===== src/rtl/chunked_adder_pkg.sv =====
// Shared definitions for chunked_adder: FSM state encoding and the
// chunk-index width helper.
package chunked_adder_pkg;

  typedef enum logic {
    IDLE = 1'b0,
    RUN  = 1'b1
  } state_e;

  // Index counter width: clog2(N/W), never narrower than one bit.
  function automatic int idx_width(input int n, input int w);
    int k;
    k = n / w;
    return (k <= 2) ? 1 : $clog2(k);
  endfunction

endpackage


===== src/rtl/chunked_adder_chunk_add.sv =====
// chunk_add: combinational W-bit ripple-carry adder that also exposes the
// carry into its top bit so the parent can form signed overflow.
module chunk_add #(
  parameter int W = 4
) (
  input  logic [W-1:0] x,
  input  logic [W-1:0] y,
  input  logic         ci,
  output logic [W-1:0] s,
  output logic         co,
  output logic         c_msb
);

  logic [W:0] c;

  always_comb begin
    c    = '0;
    s    = '0;
    c[0] = ci;
    for (int i = 0; i < W; i++) begin
      s[i]     = x[i] ^ y[i] ^ c[i];
      c[i+1]   = (x[i] & y[i]) | (c[i] & (x[i] ^ y[i]));
    end
  end

  assign co    = c[W];
  assign c_msb = c[W-1];

endmodule


===== src/rtl/chunked_adder.sv =====
// chunked_adder: N-bit adder processed W bits per clock with a registered
// inter-chunk carry. Define CHUNKED_ADDER_SUB_EN to add the sub port (a - b).
module chunked_adder
  import chunked_adder_pkg::*;
#(
  parameter int N = 16,
  parameter int W = 4
) (
  input  logic         clk,
  input  logic         rst,
  input  logic         start,
  input  logic [N-1:0] a,
  input  logic [N-1:0] b,
  input  logic         cin,
`ifdef CHUNKED_ADDER_SUB_EN
  input  logic         sub,
`endif
  output logic         busy,
  output logic         done,
  output logic [N-1:0] sum,
  output logic         cout,
  output logic         ovf
);

  localparam int K  = N / W;
  localparam int IW = idx_width(N, W);
  localparam logic [IW-1:0] LAST_IDX   = IW'(K - 1);
  localparam logic [N-1:0]  CHUNK_MASK = {N{1'b1}} >> (N - W);

  state_e        state_q, state_d;
  logic [N-1:0]  a_q, a_d, b_q, b_d, sum_q, sum_d;
  logic [IW-1:0] idx_q, idx_d;
  logic          carry_q, carry_d, cout_q, cout_d, ovf_q, ovf_d, done_q, done_d;

  logic [31:0]   base;
  logic [W-1:0]  a_chunk, b_chunk, s_chunk;
  logic          co_chunk, cmsb_chunk;
  logic          b_inv, c_init;

  // Subtraction is folded in at capture time: store ~b and force carry-in to 1.
`ifdef CHUNKED_ADDER_SUB_EN
  assign b_inv  = sub;
  assign c_init = sub | cin;
`else
  assign b_inv  = 1'b0;
  assign c_init = cin;
`endif

  assign base    = 32'(idx_q) * 32'(W);
  assign a_chunk = W'(a_q >> base);
  assign b_chunk = W'(b_q >> base);

  chunk_add #(.W(W)) u_chunk_add (
    .x     (a_chunk),
    .y     (b_chunk),
    .ci    (carry_q),
    .s     (s_chunk),
    .co    (co_chunk),
    .c_msb (cmsb_chunk)
  );

  always_comb begin
    state_d = state_q;
    a_d     = a_q;
    b_d     = b_q;
    sum_d   = sum_q;
    idx_d   = idx_q;
    carry_d = carry_q;
    cout_d  = cout_q;
    ovf_d   = ovf_q;
    done_d  = 1'b0;
    case (state_q)
      IDLE: begin
        if (start) begin
          a_d     = a;
          b_d     = b_inv ? ~b : b;
          carry_d = c_init;
          idx_d   = '0;
          sum_d   = '0;
          cout_d  = 1'b0;
          ovf_d   = 1'b0;
          state_d = RUN;
        end
      end
      RUN: begin
        sum_d   = (sum_q & ~(CHUNK_MASK << base)) | (N'(s_chunk) << base);
        carry_d = co_chunk;
        idx_d   = idx_q + 1'b1;
        // The top chunk's internal carries give cout and the MSB carry-in.
        if (idx_q == LAST_IDX) begin
          cout_d  = co_chunk;
          ovf_d   = cmsb_chunk ^ co_chunk;
          done_d  = 1'b1;
          idx_d   = '0;
          state_d = IDLE;
        end
      end
      default: state_d = IDLE;
    endcase
  end

  always_ff @(posedge clk) begin
    if (rst) begin
      state_q <= IDLE;
      a_q     <= '0;
      b_q     <= '0;
      sum_q   <= '0;
      idx_q   <= '0;
      carry_q <= 1'b0;
      cout_q  <= 1'b0;
      ovf_q   <= 1'b0;
      done_q  <= 1'b0;
    end else begin
      state_q <= state_d;
      a_q     <= a_d;
      b_q     <= b_d;
      sum_q   <= sum_d;
      idx_q   <= idx_d;
      carry_q <= carry_d;
      cout_q  <= cout_d;
      ovf_q   <= ovf_d;
      done_q  <= done_d;
    end
  end

  assign busy = (state_q == RUN);
  assign done = done_q;
  assign sum  = sum_q;
  assign cout = cout_q;
  assign ovf  = ovf_q;

endmodule

===== config.mk =====
export PLATFORM = ihp-sg13g2
export DESIGN_NAME = chunked_adder
export DESIGN_NICKNAME = d
export VERILOG_FILES = /design/src/rtl/chunked_adder_pkg.sv /design/src/rtl/chunked_adder_chunk_add.sv /design/src/rtl/chunked_adder.sv
export SDC_FILE = /design/constraint.sdc
export NUM_CORES = 1
export LEC_CHECK = 0
export BUFFER_PORTS_ARGS = -buffer_cell sg13g2_buf_1
export CORE_MARGIN = 24
export CORE_UTILIZATION = 50
export DETAILED_ROUTE_END_ITERATION = 6
export GPL_ROUTABILITY_DRIVEN = 0
export PLACE_DENSITY = 0.82
export SLEW_MARGIN = 20
export SYNTH_ARGS = -nofsm -noshare
export SYNTH_HDL_FRONTEND = slang
export SYNTH_SLANG_ARGS = --single-unit

===== constraint.sdc =====
create_clock -name clk -period 1.2 [get_ports clk]
set_clock_uncertainty 0.05 [all_clocks]
set_input_delay 0.12 -clock clk [delete_from_list [all_inputs] [get_ports clk]]
set_output_delay 0.12 -clock clk [all_outputs]
set_load 0.05 [all_outputs]

==> flow_summary.json, run 1 <==
{
  "synth.cell_area_sq_um": 4920,
  "rsz0062_at_grt": "true",
  "crit_required_ns": 1.26,
  "worstSkewPairLatency_ns": 0.24,
  "dp_hpwl_um": 7900,
  "grt_pass1_vias": 2499,
  "cts_root_buffer": "buf_4",
  "wl_per_cell_um": 22.4,
  "rows": 25,
  "drv_fanout": 0,
  "die_area_sq_um": 21700,
  "power.density_nw_per_um2": 568,
  "drc": 0,
  "pin_count": 56,
  "cts_tree": "built",
  "final_cells": 466,
  "antenna_found_initial": 0,
  "overflow": 0,
  "setup_viol": 19,
  "hold_path.class": "in -> reg",
  "max_freq_mhz": 709,
  "relSlewSlack_pct": 91.0,
  "drtIter0Drc": 134,
  "slew_violations": 0,
  "syn_inst": 284,
  "final_nets": 497,
  "min_from": "a[9]",
  "synthTopCellsByArea": "dfrbpq_1 (55%), nand2_1 (11%), a21oi_1 (9.2%)",
  "crit_path_end_kind": "flip-flop",
  "avgSynthCellArea_sq_um": 17.3,
  "dr_wl_metal4_um": 494,
  "htree_num_levels": 3,
  "fin_tns_setup_ns": -2.74,
  "hold_viol_final": 0,
  "worst-path-max-fanout": 4,
  "die_x_um": 147,
  "finalCritPeriodShare_pct": 118,
  "initial_core_util_pct": 52.7,
  "grt_pass1_wl_um": 16300,
  "cts_buffers": 9,
  "taps": 0,
  "clk_pin_slew_ns": 0.05,
  "wl_metal2_um": 5710,
  "seq_area_frac_synth_pct": 54.7,
  "cp-startpoint": "idx_q[0]",
  "arrival_ns": 1.47,
  "crit_type": "reg -> reg",
  "dr.pass1.iters": 4,
  "wirelength_um": 10400,
  "cts_max_path_buffers": 2,
  "final_common_cell": "buf_1",
  "wl_metal3_um": 4240,
  "highest_layer": "Metal4",
  "min_period_ns": 1.41,
  "total_power_w": 0.00377,
  "worstMarginPinSlew_ns": 0.225,
  "core_sq_um": 9340,
  "grt_use_total_pct": 6.67,
  "r2r-start": "idx_q[0]",
  "layout-drive-gt1-share_pct": 9.44,
  "viasPerCell": 5.23,
  "grt_start_max_net_pins": 9,
  "via_count": 2439,
  "violations": "setup timing",
  "numClockSinks": 55,
  "cellLeakagePower_nw": 206,
  "antenna_left": 0,
  "synth-seq-cells": 55,
  "layout_common_cells": "buf_1 (102), nand2_1 (70), tiehi (55), dfrbpq_1 (54), a21oi_1 (42)",
  "synth_cell_types": 26,
  "die_y_um": 147,
  "place_inst": 418,
  "fin_ws_ns": -0.210,
  "yosysWarningCount": 1,
  "synth_area_leader_cell": "dfrbpq_1",
  "final_core_util_pct": 71.0,
  "n_antenna_cell": 0,
  "io_buffers": 55,
  "status": "complete, but fails checks",
  "yosysTopAreaCellShare_pct": 54.7,
  "max-vdd-ir-drop_uv": 6350,
  "start_kind": "flip-flop",
  "cap_viol_max_count": 0,
  "synthToLayoutAreaGrowth_pct": 34.7
}
## path summary, 6_finish.rpt
kind | end | slack [ns] | cells after the start
setup / recovery | ovf | -0.21 | 8
hold / removal | a_q[9] | 0.01 | 3
setup reg to reg | ovf | -0.21 | 8
hold reg to reg | sum[15] | 0.25 | 2
## power breakdown
group | internal [W] | total, W | switching [W]
combinational | 0.000206 | 0.000446 | 0.000239
sequential | 0.00256 | 0.00259 | 0.0000299
clock | 0.000335 | 0.000734 | 0.000398
total | 0.00310 | 0.00377 | 0.000668
## synthesized netlist by cell type
cell type  number
nand2_1        78
dfrbpq_1       55
a21oi_1        50
nand3_1        22
buf_1          16
o21ai_1        10
mux4_1          8
xnor2_1         6
and2_1          5
nor2_1          5
inv_1           4
nor2b_1         4
buf_2           3
mux2_1          2
nand2b_1        2
nor3_1          2
or2_1           2
or3_1           2
a21o_1          1
a21oi_2         1
and3_1          1
buf_16          1
nand4_1         1
nor2_2          1
tiehi           1
xor2_1          1
## critical path: stages, from the launching register on
cell and delay, ns:
dfrbpq_2 0.22, buf_2 0.09, mux4_1 0.27, nor2_2 0.10, or3_1 0.11, a21o_1 0.13
buf_1 0.08, mux2_1 0.16, o21ai_1 0.08
## routing by layer
| layer | GRT usage, % | up-vias |
|---|---|---|
| Metal5 | 0 | - |
| Metal4 | 0.360 | 0 |
| Metal3 | 9.53 | 62 |
| Metal2 | 17.8 | 1060 |
| Metal1 | - | 1317 |
## cell families (layout without fill, tap and decap cells)
logic type                after synthesis  in the layout  share of synthesized area, %
buffers and inverters                  24            152                          4.27
xor gates and xnor gates                7              7                          2.06
AOI/OAI and AO/OA                      62             62                          11.6
other                                   1             55                         0.147
muxes                                  10             10                          6.93
DFF                                    55             55                          54.7
and+or+nand+nor                       125            125                          20.3
## flip-flops by register name, indices dropped and copies added (netlist names)
signal,count
a_q,16
b_q,16
busy,1
carry_q,1
cout,1
done,1
idx_q,2
ovf,1
sum,16
## timing repair
| item | in CTS | in global routing |
|---|---|---|
| gates resized for setup | 19 | 4 |
| hold buffers | 22 | 1 |
| setup buffers | 5 | 4 |
| setup endpoints to repair | 19 | 28 |
| hold endpoints to repair | 22 | 1 |
| pin swaps | 11 | 2 |
## stage by stage
stage                     setup slack [ns]  hold WS, ns  instance area (sq um)
after global routing                -0.271      0.00218                   6640
final                               -0.210       0.0129                   6640
after CTS                           -0.171     0.000577                   6570
after floorplan                    -0.0519        0.176                   5320
after detailed placement            -0.213        0.235                   5890
after global placement              -0.133        0.229                   5890
## layout make-up
cell class / instances / area [sq um]
clock buffer: 15 / 174
clock inverter: 1 / 5.44
fill: 431 / 2710
inverter: 4 / 21.8
multi-input combinational: 204 / 2100
sequential: 55 / 2700
tie: 55 / 399
timing repair buffer: 132 / 1240
(Power assumes the default switching activity.)
==> inputs of run 2 (changes only) <==
==> constraint.sdc (replaced) <==
create_clock -name clk -period 1.2 [get_ports clk]
set_clock_uncertainty 0.05 [all_clocks]
set_input_delay 0.06 -clock clk [delete_from_list [all_inputs] [get_ports clk]]
set_output_delay 0.06 -clock clk [all_outputs]
set_load 0.05 [all_outputs]
==> flow_summary.json, run 2 (same netlist as run 1, synthesis figures left out) <==
{
  "crit_chain": "buf_2, mux4_1, buf_1, xor2_1, o21ai_1, buf_2, nand3_1, a21oi_2",
  "cts_buffers": 9,
  "hold_path.class": "in -> reg",
  "grt_pass1_vias": 2575,
  "via_count": 2569,
  "antenna_found_initial": 0,
  "max-vdd-ir-drop_uv": 5810,
  "relSlewSlack_pct": 90.3,
  "grt_use_total_pct": 7.24,
  "cellLeakagePower_nw": 200,
  "layout_common_cells": "buf_1 (99), nand2_1 (69), tiehi (55), dfrbpq_1 (54), a21oi_1 (42)",
  "cts_max_path_buffers": 2,
  "worstSkewPairLatency_ns": 0.24,
  "drc": 0,
  "antenna_left": 0,
  "rsz0062_at_grt": "true",
  "total_power_w": 0.00380,
  "metal3_usage_pct": 9.92,
  "htree_num_levels": 3,
  "busiest_layer": "Metal2",
  "min_period_ns": 1.42,
  "layout-drive-gt1-share_pct": 9.70,
  "grt_pass1_wl_um": 17400,
  "crit_path_top_delay_cell": "dfrbpq_2",
  "rows": 25,
  "arrival_ns": 1.47,
  "cp.buffers_inverters": 3,
  "viasPerCell": 5.42,
  "crit_required_ns": 1.26,
  "grt_use_metal2_pct": 19.6,
  "dr.pass1.iters": 4,
  "fin_ws_ns": -0.216,
  "pin_count": 56,
  "place_inst": 418,
  "path_common_cell": "buf_2",
  "drv_fanout": 0,
  "final_common_cell": "buf_1",
  "max_stage_delay_ns": 0.28,
  "crit_type": "reg -> reg",
  "final_cells": 474,
  "metal4_usage_pct": 0.656,
  "dpl-instance-area_sq_um": 5900,
  "wl_metal3_um": 4480,
  "setup_viol": 19,
  "power.density_nw_per_um2": 559,
  "cts_tree": "built",
  "whs_ns": 0.0813,
  "dp_hpwl_um": 8090,
  "clk_pin_slew_ns": 0.05,
  "overflow": 0,
  "start_kind": "flip-flop",
  "worstMarginPinSlew_ns": 0.242,
  "synthToLayoutAreaGrowth_pct": 38.0,
  "io_buffers": 55,
  "hold_viol_final": 0,
  "drtIter0Drc": 167,
  "wl_metal2_um": 6030,
  "wirelength_um": 11200,
  "final_area_sq_um": 6790,
  "numClockSinks": 55,
  "taps": 0,
  "grt_start_max_net_pins": 9,
  "die_y_um": 147,
  "ff2ff_setup_slack_ns": -0.22,
  "violations": "setup timing",
  "final_nets": 505,
  "initial_core_util_pct": 52.7,
  "die_area_sq_um": 21700,
  "worst-path-max-fanout": 7,
  "slew_violations": 0,
  "core_sq_um": 9340,
  "dr_wl_metal4_um": 692,
  "max_freq_mhz": 706,
  "cp_top_family": "buffers and inverters",
  "cts_root_buffer": "buf_4",
  "n_antenna_cell": 0,
  "post-place-ws_ns": -0.188,
  "crit_path_end_kind": "flip-flop",
  "finalCritPeriodShare_pct": 118,
  "die_x_um": 147,
  "status": "complete, but fails checks",
  "wl_per_cell_um": 23.6,
  "cap_viol_max_count": 0
}
==> run 2: changes by cell type in the layout (fill, tap and decap cells not counted), sizes merged <==
cell | before | now
buf | 124 | 122
dlygate4sd3 | 23 | 33
==> run 2: final cells by class <==
cell class                      instances  area (sq um)
Clock buffer                           15           174
Clock inverter                          1          5.44
Fill cell                             425          2550
Inverter                                4          23.6
Multi-Input combinational cell        204          2100
Sequential cell                        55          2700
Tie cell                               55           399
Timing Repair Buffer                  140          1400
==> run 2: repair_timing <==
action	in CTS	in global routing
setup buffers	8	1
pin swaps	12	4
hold buffers	33	0
endpoints found under the hold margin	33	0
gates resized for setup	20	7
setup endpoints to repair	19	21
==> run 2: per-stage QoR <==
stage                     TNS (ns)  utilization [%]
after CTS                    -2.52             72.4
final                        -2.99             72.7
after detailed placement     -2.04             63.1
after floorplan             -0.248                -
after global routing         -4.13             72.7
after global placement       -1.38             63.1
==> run 2: worst register-to-register path, stage by stage (launching register included) <==
cell,delay [ns]
dfrbpq_2,0.28
buf_2,0.12
mux4_1,0.27
buf_1,0.10
xor2_1,0.11
o21ai_1,0.06
buf_2,0.11
nand3_1,0.10
a21oi_2,0.08
==> run 2: report_power, final <==
part / total (W) / switching, W / internal (W)
Combinational: 0.000471 / 0.000243 / 0.000228
Sequential: 0.00259 / 0.0000347 / 0.00256
Clock: 0.000731 / 0.000395 / 0.000335
==> run 2: worst paths after layout <==
kind | startpoint | to | cells after the start
worst max-delay path | idx_q[0] | sum[6] | 8
worst min-delay path | start | busy | 3
worst max register to register | idx_q[0] | sum[6] | 8
worst min register to register | sum[11] | sum[11] | 2
==> run 2: routing by layer <==
metal   vias to the layer above  part of all wire [%]
Metal3                       75                    40
Metal5                        -                     0
Metal4                        0                   6.2
Metal1                     1341                     -
Metal2                     1153                    54
